[config.mk]
export PLATFORM = asap7
export DESIGN_NAME = move_scan_sequencer
export DESIGN_NICKNAME = d
export VERILOG_FILES = /design/src/rtl/move_scan_sequencer.sv
export SDC_FILE = /design/constraint.sdc
export NUM_CORES = 1
export LEC_CHECK = 0
export BUFFER_PORTS_ARGS = -buffer_cell BUFx2_ASAP7_75t_R
export CAP_MARGIN = 15
export CORE_UTILIZATION = 30
export CORNER = BC
export CTS_BUF_LIST = BUFx8_ASAP7_75t_R
export DETAILED_ROUTE_END_ITERATION = 12
export SLEW_MARGIN = 10
export SYNTH_ARGS = -nofsm -noshare
export SYNTH_HDL_FRONTEND = slang
export SYNTH_SLANG_ARGS = --single-unit
[constraint.sdc]
# times in ps, capacitances in fF
create_clock -name clk -period 180 [get_ports clk]
set_input_delay 27 -clock clk [delete_from_list [all_inputs] [get_ports clk]]
set_output_delay 27 -clock clk [all_outputs]
set_load 2 [all_outputs]
[src/rtl/move_scan_sequencer.sv]
// Move-generation pass sequencer: clears the square array, lets ray/knight propagation
// settle, then walks every (square, direction) slot and streams same-colour moves out.
module move_scan_sequencer #(
    parameter int NUM_SQUARES   = 64,
    parameter int NUM_DIRS      = 16,
    parameter int SETTLE_CYCLES = 8,
    parameter int CNT_W         = 8
) (
    input  logic             clk,
    input  logic             clear_n,
    input  logic             start,
    input  logic             engine_color,
    output logic             sq_clear,
    output logic             sq_enable,
    output logic [5:0]       sq_sel,
    output logic [3:0]       dir_sel,
    input  logic [31:0]      slot_word,
    output logic [31:0]      mv_data,
    output logic             mv_valid,
    input  logic             mv_ready,
    output logic             busy,
    output logic             done,
    output logic [CNT_W-1:0] move_count
);

    localparam int         SET_W    = $clog2(SETTLE_CYCLES + 1);
    localparam logic [9:0] LAST_IDX = 10'(NUM_SQUARES * NUM_DIRS - 1);

    typedef enum logic [2:0] {
        S_IDLE,
        S_CLEAR,
        S_SETTLE,
        S_SCAN,
        S_DONE
    } state_t;

    state_t            state, state_next;
    logic              color, color_next;
    logic [SET_W-1:0]  settle_cnt, settle_next;
    logic [9:0]        idx, idx_next;
    logic              tail, tail_next;
    logic [31:0]       data_next;
    logic              valid_next;
    logic [CNT_W-1:0]  count_next;
    logic              is_move;
    logic              out_free;
    logic              advance;

    assign sq_sel  = idx[9:4];
    assign dir_sel = idx[3:0];

    always_ff @(posedge clk) begin
        if (!clear_n) begin
            state      <= S_IDLE;
            color      <= 1'b0;
            settle_cnt <= '0;
            idx        <= '0;
            tail       <= 1'b0;
            mv_data    <= '0;
            mv_valid   <= 1'b0;
            move_count <= '0;
        end else begin
            state      <= state_next;
            color      <= color_next;
            settle_cnt <= settle_next;
            idx        <= idx_next;
            tail       <= tail_next;
            mv_data    <= data_next;
            mv_valid   <= valid_next;
            move_count <= count_next;
        end
    end

    // tail marks that the final slot has been consumed; the extra SCAN cycle it
    // produces is where a still-pending last beat is drained before DONE.
    always_comb begin
        state_next  = state;
        color_next  = color;
        settle_next = settle_cnt;
        idx_next    = idx;
        tail_next   = tail;
        data_next   = mv_data;
        valid_next  = mv_valid;
        count_next  = move_count;
        advance     = 1'b0;
        sq_clear    = 1'b0;
        sq_enable   = 1'b0;
        busy        = 1'b0;
        done        = 1'b0;

        is_move  = (slot_word != 32'd0) && (slot_word[13] == color);
        out_free = !mv_valid || mv_ready;

        case (state)
            S_IDLE: begin
                if (start) begin
                    color_next = engine_color;
                    count_next = '0;
                    idx_next   = '0;
                    state_next = S_CLEAR;
                end
            end
            S_CLEAR: begin
                sq_clear    = 1'b1;
                busy        = 1'b1;
                settle_next = '0;
                state_next  = S_SETTLE;
            end
            S_SETTLE: begin
                sq_enable = 1'b1;
                busy      = 1'b1;
                if (settle_cnt == SET_W'(SETTLE_CYCLES - 1)) begin
                    idx_next   = '0;
                    tail_next  = 1'b0;
                    state_next = S_SCAN;
                end else begin
                    settle_next = settle_cnt + SET_W'(1);
                end
            end
            S_SCAN: begin
                sq_enable = 1'b1;
                busy      = 1'b1;
                if (tail) begin
                    if (out_free) begin
                        valid_next = 1'b0;
                        state_next = S_DONE;
                    end
                end else begin
                    if (is_move) begin
                        if (out_free) begin
                            data_next  = slot_word;
                            valid_next = 1'b1;
                            advance    = 1'b1;
                            if (move_count != {CNT_W{1'b1}}) begin
                                count_next = move_count + CNT_W'(1);
                            end
                        end
                    end else begin
                        advance = 1'b1;
                        if (mv_valid && mv_ready) begin
                            valid_next = 1'b0;
                        end
                    end
                    if (advance) begin
                        if (idx == LAST_IDX) begin
                            tail_next = 1'b1;
                        end else begin
                            idx_next = idx + 10'd1;
                        end
                    end
                end
            end
            S_DONE: begin
                done       = 1'b1;
                busy       = 1'b1;
                state_next = S_IDLE;
            end
            default: begin
                state_next = S_IDLE;
            end
        endcase
    end

endmodule

## Yosys cells after proc, flatten, opt, wreduce, memory -nomap -nowiden

Cells that the tools add are included.

- Add/sub/neg operators: 3
- $mul: 0
- Div/mod/pow operators: 0
- Order comparisons: 0
- Equality and inequality tests: 20
- Shifts and indexed selects: 0
- Muxes and demuxes: 37
- Bitwise gates (word level): 1
- Reduce and logical (&&, ||, !) cells: 21

Operators with widths:

| cell | number |
|---|---|
| two-way mux 10 bit | 5 |
| two-way mux 8 bit | 5 |
| nonzero test 32 bit | 1 |
| case mux 10 bit (3 select lines) | 1 |
| != test 2 bit, second input constant | 10 |
| two-way mux 1 bit | 17 |
| case mux 8 bit (2 select lines) | 1 |
| two-way mux 3 bit | 4 |
| case mux 3 bit (4 select lines) | 1 |
| AND reduction 4 bit | 3 |
| AND reduction 6 bit | 2 |
| adder 10 x 1 -> 10 bit, second input constant | 1 |
| equality test 10 bit, second input constant | 1 |
| adder 8 x 1 -> 8 bit, second input constant | 1 |
| != test 8 bit, second input constant | 1 |
| case mux 4 bit (2 select lines) | 1 |
| equality test 3 x 2 -> 1 bit, second input constant | 2 |
| AND reduction 2 bit | 3 |
| nonzero test 2 bit | 3 |
| nonzero test 3 bit | 2 |
| adder 4 x 1 -> 4 bit, second input constant | 1 |
| equality test 4 x 3 -> 1 bit, second input constant | 1 |
| two-way mux 4 bit | 1 |
| != test 2 x 1 -> 1 bit, second input constant | 2 |
| 11 further kinds | 12 |

- Register bits: 60
- Latch bits: 0
- Memory bits (writable): 0
- Memory bits (read-only): 0
- Bits of input ports: 37
- Output and inout port bits: 55
- Word-level logic and storage cells: 90
- Memories: 0

## Depth between registers and ports, before layout

Gate-level depths: netlist (run 1).

- Depth after elaboration: 9
- Gate-level depth with buffers: 8

## Worst setup path after synthesis (run 1)

No wires, ideal clock.

- Path type: reg-to-reg
- From: register idx[4]
- To: register idx[2]
- Library setup time: 15.3 ps
- Arrival: 188.6 ps
- Required time: 164.7 ps
- Setup slack: -23.9 ps
- Stages on the path, launching flop included: 8
- Clock period less this slack: 203.9 ps
- Cells stage by stage: DFFHQNx1 OR5x1 NOR2x1 AND4x1 AO211x2 BUFx6f AND3x1 AO221x1

- Word-level cells in the longest chain between the ends: 3

Ends and longest elaborated chain:

| element | line | text |
|---|---|---|
| start, declared | 40 | `logic [9:0] idx, idx_next;` |
| start signal, assigned | 66 | `idx <= idx_next;` |
| equality test 10 bit | 145 | `if (idx == LAST_IDX) begin` |
| != test 2 bit (no source line) | - |  |
| AND reduction 6 bit (no source line) | - |  |

Every way passes these cells.
A chain may end at the register's enable or synchronous reset.

## Worst setup path in the final report (run 1)

- From: register idx[7]
- To: register idx[2]

Same word-level chain as after synthesis.

==> reports/metrics.csv, run 1 <==
metric;value;unit
cp_data_arrival_time;231;ps
setup_ws;-18.38;ps
fin_crit_sh;110.2;%
cts_buffers;9;
viasPerCell;6.424;
path_cells;OR5x1 > NOR2x1 > AND4x1 > AO211x2 > BUFx6f > AND3x1 > AO221x1;
dp_cells;563;
postPlaceCellArea;55.84;um2
place.gp.congestion;0.5672;
fp.dieW;14.02;um
synth_seq_cells;60;
report.final.slew_viol_count;0;
route.detailed.drc;0;
worstPathRequired;212;ps
p_switching;0.2948;mW
finalSetupViolCount;54;
synthTopCellsByArea;DFFHQNx1 40%, OA211x2 10%, OR2x2 8.5%, INVx1 6.6%, AO21x1 3.6%;
clock_skew;2.187;ps
cp_max_fo;5;
synth_area;43.35;um2
num-nets-final;541;
syn2layout_area_growth;40.26;%
violations;setup timing;
die_h;14.02;um
dr.first_iter.drc_count;67;
drive_gt1_share;56.39;%
grt-ovfl-total;0;
postCtsHoldBufs;0;
rows;44;
first_pass_iters;4;
crit_type;flip-flop to flip-flop;
cpMaxStageDelayCell;OR5x1;
totalWireLength;1055;um
syn_inst;355;
cts_tree;built;
start_util;30.44;%
finalNonFillerCells;597;
hpwl;760.4;um
rsz0062_at_grt;yes;
status;finished, violations left;
max_freq;5.041;GHz
slowest_delay;39;ps
grt_pass1_vias;3599;
hold_violations;0;
power.internal;0.9421;mW
clk_path_buf_depth;2;
irDropWorstVdd;6249;uV
p_clk_share;41.1;%
vias;3835;
ys_seq_area_share;40.36;%
numClockSinks;60;
p_comb_share;16.4;%
powerDensity;20340;nW/um2
ant_nets;0;
syn_avg_cell_area;0.1221;um2
netSwitchingFraction;23.83;%
cp-start-kind;flip-flop;
tns;-790.8;ps
critPathBufInv;1;
finish.utilization;42.69;%
cts_max_level;3;
clockRootBuffer;BUFx8;
synth_top_area_share;40.36;%
synth_largest_area_cell;DFFHQNx1;
synth_warnings;1;
grt_max_degree;43;
core;142.4;um2
hp-class;input port to flip-flop;
clkLatencyLatePin;40;ps
crit_family;simple AND/OR/NAND/NOR gates;
drv_cap;0;
p_leak;45.94;nW
groute.usage.overall;6.400;%
num_antenna_cells;0;
min_period;198.4;ps
ios;92;
port_buffers;91;
wire_per_inst;1.767;um
synth_nets;392;
critPathCaptureType;flip-flop;
fp.dieArea;196.6;um2
relSlewSlack;73.43;%
pwr-share-seq;42.5;%
synth_cell_types;29;
grt_pass1_wl;1607;um
worst_slew_pin_slew;85.02;ps
clkTransAtPathRegs;10;ps
final_cell_area;60.80;um2
==> power groups by stage <==
stage               registers, mW  clock network, mW  logic, mW
global placement            0.542                  0      0.168
global route                0.526              0.532      0.211
finish                      0.526              0.508      0.203
CTS                         0.526              0.516      0.181
detailed placement          0.542                  0      0.168
floorplan                   0.541                  0      0.113
==> stage by stage <==
stage	worst slack [ps]	total power, mW	hold slack (ps)
after floorplan	-22.72	0.6535	38.08
after global routing	-21.73	1.269	6.961
after global placement	-31.53	0.7098	47.73
after CTS	-16.06	1.223	7.991
after detailed placement	-34.67	0.7106	48.55
final	-18.38	1.237	9.241
==> layout by cell type, fill, tap and decap left out, types with 7 or more instances in the layout <==
cell      count
AO21x1       18
AND2x2        7
OA211x2      38
INVx1        64
BUFx6f       15
NOR2x1       11
AO32x1       13
BUFx2        87
DFFHQNx1     60
OA21x2       10
AND3x1       13
AND4x1       11
OR4x1        10
OR3x1         8
BUFx3        56
OR2x2        42
BUFx8        12
==> synth_stat cells, drive strengths merged <==
| cell type | n |
|---|---|
| AND3 | 14 |
| INV | 65 |
| OAI21 | 1 |
| AND4 | 11 |
| AO32 | 13 |
| AO221 | 2 |
| NOR3 | 1 |
| XOR2 | 1 |
| AOI21 | 2 |
| NOR2 | 13 |
| AO21 | 18 |
| OR2 | 42 |
| OA31 | 1 |
| NAND2 | 3 |
| OR5 | 3 |
| AO211 | 1 |
| OA21 | 10 |
| DFFHQN | 60 |
| OR3 | 9 |
| AND2 | 9 |
| BUF | 21 |
| OA211 | 38 |
| AND5 | 4 |
| NAND3 | 1 |
| XNOR2 | 2 |
| OR4 | 10 |
==> cells by family (layout without fill, tap and decap cells) <==
family,count (synthesis),count (layout),share of synthesized area [%]
flops,60,60,40.36
buf+inv,86,239,10.43
compound gates,86,86,22.23
xor+xnor,3,3,1.110
simple gates,120,121,25.87
==> layer usage <==
metal | vias to the layer above | global-route usage (%) | routed length, um
M7 | - | 0 | 0
M6 | 0 | 0 | 0
M5 | 0 | 2.992 | 51
M4 | 59 | 2.277 | 91
M3 | 207 | 11.73 | 475
M2 | 2044 | 14.42 | 436
M1 | 1525 | - | -
==> worst register-to-register path, stage by stage (launching register included) <==
cell	delay, ps
DFFHQNx1	37
OR5x1	39
NOR2x1	13
AND4x1	27
AO211x2	27
BUFx6f	17
AND3x1	17
AO221x1	15
==> worst paths after layout <==
path / startpoint / end / slack [ps] / cells after the start
max: idx[7]$_SDFFE_PN0P_ / idx[2]$_SDFFE_PN0P_ / -18 / 7
min: slot_word[10] / mv_data[10]$_SDFFE_PN0P_ / 9 / 2
max reg2reg: idx[7]$_SDFFE_PN0P_ / idx[2]$_SDFFE_PN0P_ / -18 / 7
min reg2reg: idx[9]$_SDFFE_PN0P_ / idx[9]$_SDFFE_PN0P_ / 49 / 2
==> cell type report <==
cell class,count,area [um2]
Sequential cell,60,17.50
Clock inverter,4,0.2624
Inverter,65,2.872
Multi-Input combinational cell,210,22.07
Clock buffer,12,2.100
Fill cell,739,81.62
Tap cell,88,2.566
Timing Repair Buffer,158,13.43
==> registers in the layout, summed over array words and instances, names as in the netlist <==
signal,count
color,1
idx,10
move_count,8
mv_data,32
mv_valid,1
settle_cnt,4
state,3
tail,1
==> timing repair <==
item	4_1_cts	5_1_grt
gates cloned	0	2
gates resized for setup	12	16
setup buffers	9	9
pin swaps	7	18
endpoints found under the setup margin	53	56
Note: power is estimated with default switching activity, not from simulation.
==> run 2: changes to the inputs <==
Settings changed: ABC_AREA set to 1.
==> run 2 against run 1 <==
The flow still finishes with violations (setup timing). Fmax fell by 2.9%. Largest cell class unchanged. Hold slack lost 0.40 ps. Critical endpoint is now busy. Flip-flop and latch count unchanged.
==> reports/metrics.csv, run 2 <==
metric;value;unit
status;finished, violations left;
violations;setup timing;
grt-ovfl-total;0;
grt_pass1_vias;3970;
yosysMostFrequentCell;INVx1;
register_area;17.51;um2
worst_slew_pin_slew;88.16;ps
powerDensity;30090;nW/um2
async_flop_share;0;%
rsz0062_at_grt;yes;
num-nets-final;644;
place.gp.congestion;0.5578;
regMostFlops;mv_data;
synth_largest_area_cell;DFFHQNx1;
timing.hold.ws;8.842;ps
hold_violations;0;
hpwl;838.6;um
clkLatencyLatePin;40;ps
clkTransAtPathRegs;11;ps
max_freq;4.893;GHz
synth_common_cells;71 x INVx1, 60 x DFFHQNx1, 56 x AOI21x1;
setup_ws;-24.38;ps
groute.usage.overall;6.432;%
syn_avg_cell_area;0.1227;um2
start_util;30.60;%
grt_pass1_wl;1858;um
syn_inst;405;
synth_area;49.70;um2
num_antenna_cells;0;
crit_type;flip-flop to primary output;
ys.flop_type;DFFHQNx1;
irDropWorstVdd;8296;uV
cts_tree;built;
clk_path_buf_depth;2;
synth_top_area_share;35.20;%
port_buffers;91;
cp-start-kind;flip-flop;
route.detailed.drc;0;
die_h;14.87;um
relSlewSlack;72.45;%
finish.utilization;45.67;%
clockRootBuffer;BUFx8;
reg.largest.list;mv_data x32, idx x10, move_count x8;
synth_seq_cells;60;
finalSetupViolCount;59;
fillers;859;
ys_seq_area_share;35.20;%
min_period;204.4;ps
critPathCaptureType;primary output;
viasPerCell;5.661;
drive_gt1_share;45.17;%
core;162.4;um2
vias;3991;
numClockSinks;60;
cts_buffers;9;
hp-class;input port to flip-flop;
fp.dieW;14.87;um
syn2layout_area_growth;49.22;%
p_leak;52.63;nW
ant_nets;0;
rows;47;
wire_per_inst;1.574;um
cts_max_level;3;
dr.first_iter.drc_count;51;
synthTopCellsByArea;DFFHQNx1 35%, AOI21x1 13%, OAI21x1 13%, NOR2x1 7.6%, NAND2x1 7.0%;
largest_register_ffs;32;
mostFrequentLayoutCell;BUFx3;
synth_warnings;1;
postCtsHoldBufs;0;
clock_skew;2.369;ps
totalWireLength;1110;um
synth_nets;442;
fp.dieArea;221.1;um2
multiInputGateArea;29.06;um2
first_pass_iters;3;
synth_cell_types;25;
worstPathRequired;153;ps
layout_common_cells;93 x BUFx3, 88 x BUFx2, 70 x INVx1;
report.final.slew_viol_count;0;
fin_crit_sh;113.5;%
ios;92;
grt_max_degree;33;
cp_data_arrival_time;177;ps
cp_max_fo;2;
drv_cap;0;
power;2.231;mW
run 2: timing repair:
| item | in CTS | in global routing |
|---|---|---|
| hold endpoints to repair | 0 | 0 |
| setup endpoints to repair | 53 | 60 |
| setup buffers | 19 | 10 |
| pin swaps | 23 | 8 |
| resized for setup | 43 | 14 |
| cloned | 5 | 0 |
run 2: worst paths after layout:
path | from | endpoint | slack, ps | cells after the start
min | start | move_count[7]$_SDFFE_PN0P_ | 9 | 3
max | state[0]$_SDFFE_PN0P_ | busy | -24 | 6
max reg2reg | state[2]$_SDFFE_PN0P_ | mv_data[16]$_SDFFE_PN0P_ | -22 | 12
min reg2reg | mv_data[16]$_SDFFE_PN0P_ | mv_data[16]$_SDFFE_PN0P_ | 36 | 1
run 2: cells by family (layout without fill, tap and decap cells):
family,after synthesis,in the layout,share of synthesized area [%]
compound gates,123,123,28.48
xor+xnor,6,6,1.936
buf+inv,95,301,10.41
flops,60,60,35.20
simple gates,121,121,23.97
run 2: metal layers:
metal | routed length [um] | up-vias | track usage (%)
M4 | 100 | 48 | 2.909
M5 | 36 | 0 | 1.853
M2 | 461 | 2087 | 14.58
M3 | 512 | 176 | 12.06
M7 | 0 | - | 0
M6 | 0 | 0 | 0
M1 | - | 1680 | -
run 2: critical path, stage by stage (launching register included):
cell and delay [ps]:
DFFHQNx1 37, BUFx3 17, BUFx6f 12, AND3x1 15
BUFx6f 14, OR4x1 26, BUFx3 15
run 2: power breakdown:
| group | switching (mW) | leakage [nW] | internal [mW] |
|---|---|---|---|
| sequential | 0.0408 | 9.92 | 0.603 |
| combinational | 0.594 | 40.8 | 0.499 |
| clock | 0.190 | 1.91 | 0.304 |
| total | 0.825 | 52.6 | 1.41 |
run 2: final cells by class:
cell class | count | area share [%]
clock buffers | 12 | 2.831
clock inverters | 3 | 0.2162
inverters | 77 | 4.718
multi-input cells | 250 | 39.18
flip-flops and latches | 60 | 23.61
well taps | 94 | 3.696
repair buffers | 209 | 25.75
run 2: metrics by stage:
step / worst slack (ps) / setup TNS (ps) / instances / instance area, um2
2_1_floorplan: -32.64 / -1264 / 405 / 50.93
3_3_place_gp: -14.64 / -611.9 / 658 / 66.11
3_5_place_dp: -16.81 / -748.0 / 658 / 66.11
4_1_cts: -24.30 / -803.2 / 697 / 72.94
5_1_grt: -30.09 / -1348 / 705 / 74.17
6_report: -24.38 / -948.2 / 705 / 74.17
==> run 3: changes to the inputs <==
Settings changed: CORE_MARGIN set to 1, CTS_BUF_LIST BUFx8_ASAP7_75t_R to not set, SKIP_LAST_GASP set to 1.
==> run 3 against run 2 <==
Clock skew up 0.25 ps. Largest cell class unchanged. Sequential share of layout area up 0.20 points. Clock power shrank 15%. Setup slack lost 9.2 ps. Non-clock buffer count increased by 1. The flow still finishes with violations (setup timing). Wire length is 0.72% lower. Count of clock-buffer cells in the layout up 3. First-iteration DRC count is 2.0% lower. Final cell count grew 0.14%. Combinational power shrank 4%. Fmax is 4.3% lower. Die area unchanged.
==> reports/metrics.csv, run 3 (synthesis results as in run 2) <==
metric;value;unit
critPathMostFrequentCell;BUFx6f;
status;finished, violations left;
crit_type;flip-flop to flip-flop;
mostFrequentLayoutCell;BUFx3;
slowest_delay;49;ps
worst_slew_pin_slew;71.29;ps
hp-class;input port to flip-flop;
fp.dieArea;221.1;um2
largest_register_ffs;32;
num_antenna_cells;0;
grt_max_degree;33;
numClockSinks;60;
place.gp.congestion;0.5578;
violations;setup timing;
cts_max_level;3;
r2r_cells;10;
ios;92;
cpMaxStageDelayCell;DFFHQNx2;
grt-ovfl-total;0;
path_cells;BUFx6f > BUFx6f > AND3x4 > NAND2x2 > OAI21x1 > AO21x1 > AOI21x1 > BUFx6f > NAND3x2 > AOI21x1;
clkLatencyLatePin;46;ps
drv_cap;0;
powerDensity;28780;nW/um2
viasPerCell;5.632;
timing.hold.ws;4.686;ps
dr.first_iter.drc_count;50;
hold_violations;0;
setup_ws;-33.58;ps
max_freq;4.682;GHz
irDropWorstVdd;7618;uV
cp_data_arrival_time;248;ps
fp.dieW;14.87;um
report.final.slew_viol_count;0;
wire_per_inst;1.561;um
core;162.4;um2
groute.usage.overall;6.413;%
tns;-1063;ps
fin_crit_sh;118.7;%
cts_tree;built;
grt_pass1_wl;1854;um
rows;47;
totalWireLength;1102;um
r2r_end;idx[6]$_SDFFE_PN0P_;
dp_slack;-16.81;ps
p_leak;52.32;nW
critPathCapture;idx[6]$_SDFFE_PN0P_;
port_buffers;91;
cts_buffers;9;
min_period;213.6;ps
hpwl;838.6;um
route.detailed.drc;0;
reg.largest.list;mv_data x32, idx x10, move_count x8;
finalSetupViolCount;55;
cp-startpoint;state[1]$_SDFFE_PN0P_;
cp-start-kind;flip-flop;
clk_path_buf_depth;2;
fillers;852;
num-nets-final;645;
ant_nets;0;
r2r-start;state[1]$_SDFFE_PN0P_;
rrSetupSlack;-34;ps
clkTransAtPathRegs;16;ps
first_pass_iters;3;
drive_gt1_share;45.26;%
syn2layout_area_growth;47.96;%
clockRootBuffer;BUFx4;
relSlewSlack;77.72;%
clock_skew;2.616;ps
critPathCaptureType;flip-flop;
vias;3976;
start_util;30.60;%
rsz0062_at_grt;yes;
finish.utilization;45.28;%
worstPathRequired;214;ps
layout_common_cells;94 x BUFx3, 89 x BUFx2, 70 x INVx1;
die_h;14.87;um
regMostFlops;mv_data;
grt_pass1_vias;3940;
cp_max_fo;7;
==> run 3: cell types whose count changed in the layout (fill, tap and decap cells not counted), moves of 2 or more <==
cell    delta
BUFx12     +2
BUFx4      +9
BUFx4f     +5
BUFx8     -12
INVx2      -3
==> run 3: how the worst min path moves through the flow <==
stage	slack, ps	start	depth (start not counted)	end
floorplan	29	slot_word[4]	2	mv_data[4]$_SDFFE_PN0P_
global placement	36	mv_data[3]$_SDFFE_PN0P_	1	mv_data[3]$_SDFFE_PN0P_
detailed placement	36	mv_data[16]$_SDFFE_PN0P_	1	mv_data[16]$_SDFFE_PN0P_
CTS	3	clear_n	2	state[2]$_SDFFE_PN0P_
global route	2	clear_n	2	settle_cnt[1]$_SDFFE_PN0P_
finish	5	clear_n	2	settle_cnt[1]$_SDFFE_PN0P_
==> run 3: worst max-delay path: cells and delay by family (launching register included) <==
| family | cells | cell delay [ps] |
|---|---|---|
| compound gates | 4 | 59 |
| buf+inv | 3 | 54 |
| flops | 1 | 49 |
| simple gates | 3 | 36 |
==> run 3: per-layer routing <==
layer | wire, um | GRT usage [%]
M7 | 0 | 0
M6 | 0 | 0
M5 | 35 | 1.798
M4 | 104 | 2.891
M3 | 503 | 11.99
M2 | 458 | 14.63
==> run 3: stage by stage <==
stage / cell area [um2] / std cells / power [mW]
floorplan: 50.93 / 405 / 1.235
global placement: 66.11 / 658 / 1.513
detailed placement: 66.11 / 658 / 1.518
CTS: 72.84 / 703 / 2.095
global route: 73.54 / 706 / 2.189
finish: 73.54 / 706 / 2.117
==> run 3: timing repair <==
item	in CTS	in global routing
endpoints found under the hold margin	1	0
resized for setup	39	13
endpoints found under the setup margin	54	61
cloned	4	0
setup buffers	26	8
hold buffers	1	0
pin swaps	26	9
==> run 3: where the power goes <==
part | internal (mW) | leakage [nW] | switching [mW]
Clock | 0.240 | 1.45 | 0.181
Sequential | 0.601 | 9.92 | 0.0408
Combinational | 0.472 | 41.0 | 0.582
==> run 3: layout make-up <==
| cell class | instances | area [um2] | area share (%) |
|---|---|---|---|
| inverter | 77 | 3.485 | 4.738 |
| multi-input combinational | 250 | 29.04 | 39.49 |
| sequential | 60 | 17.51 | 23.81 |
| tap | 94 | 2.741 | 3.727 |
| clock buffer | 15 | 1.808 | 2.458 |
| timing repair buffer | 210 | 18.95 | 25.77 |
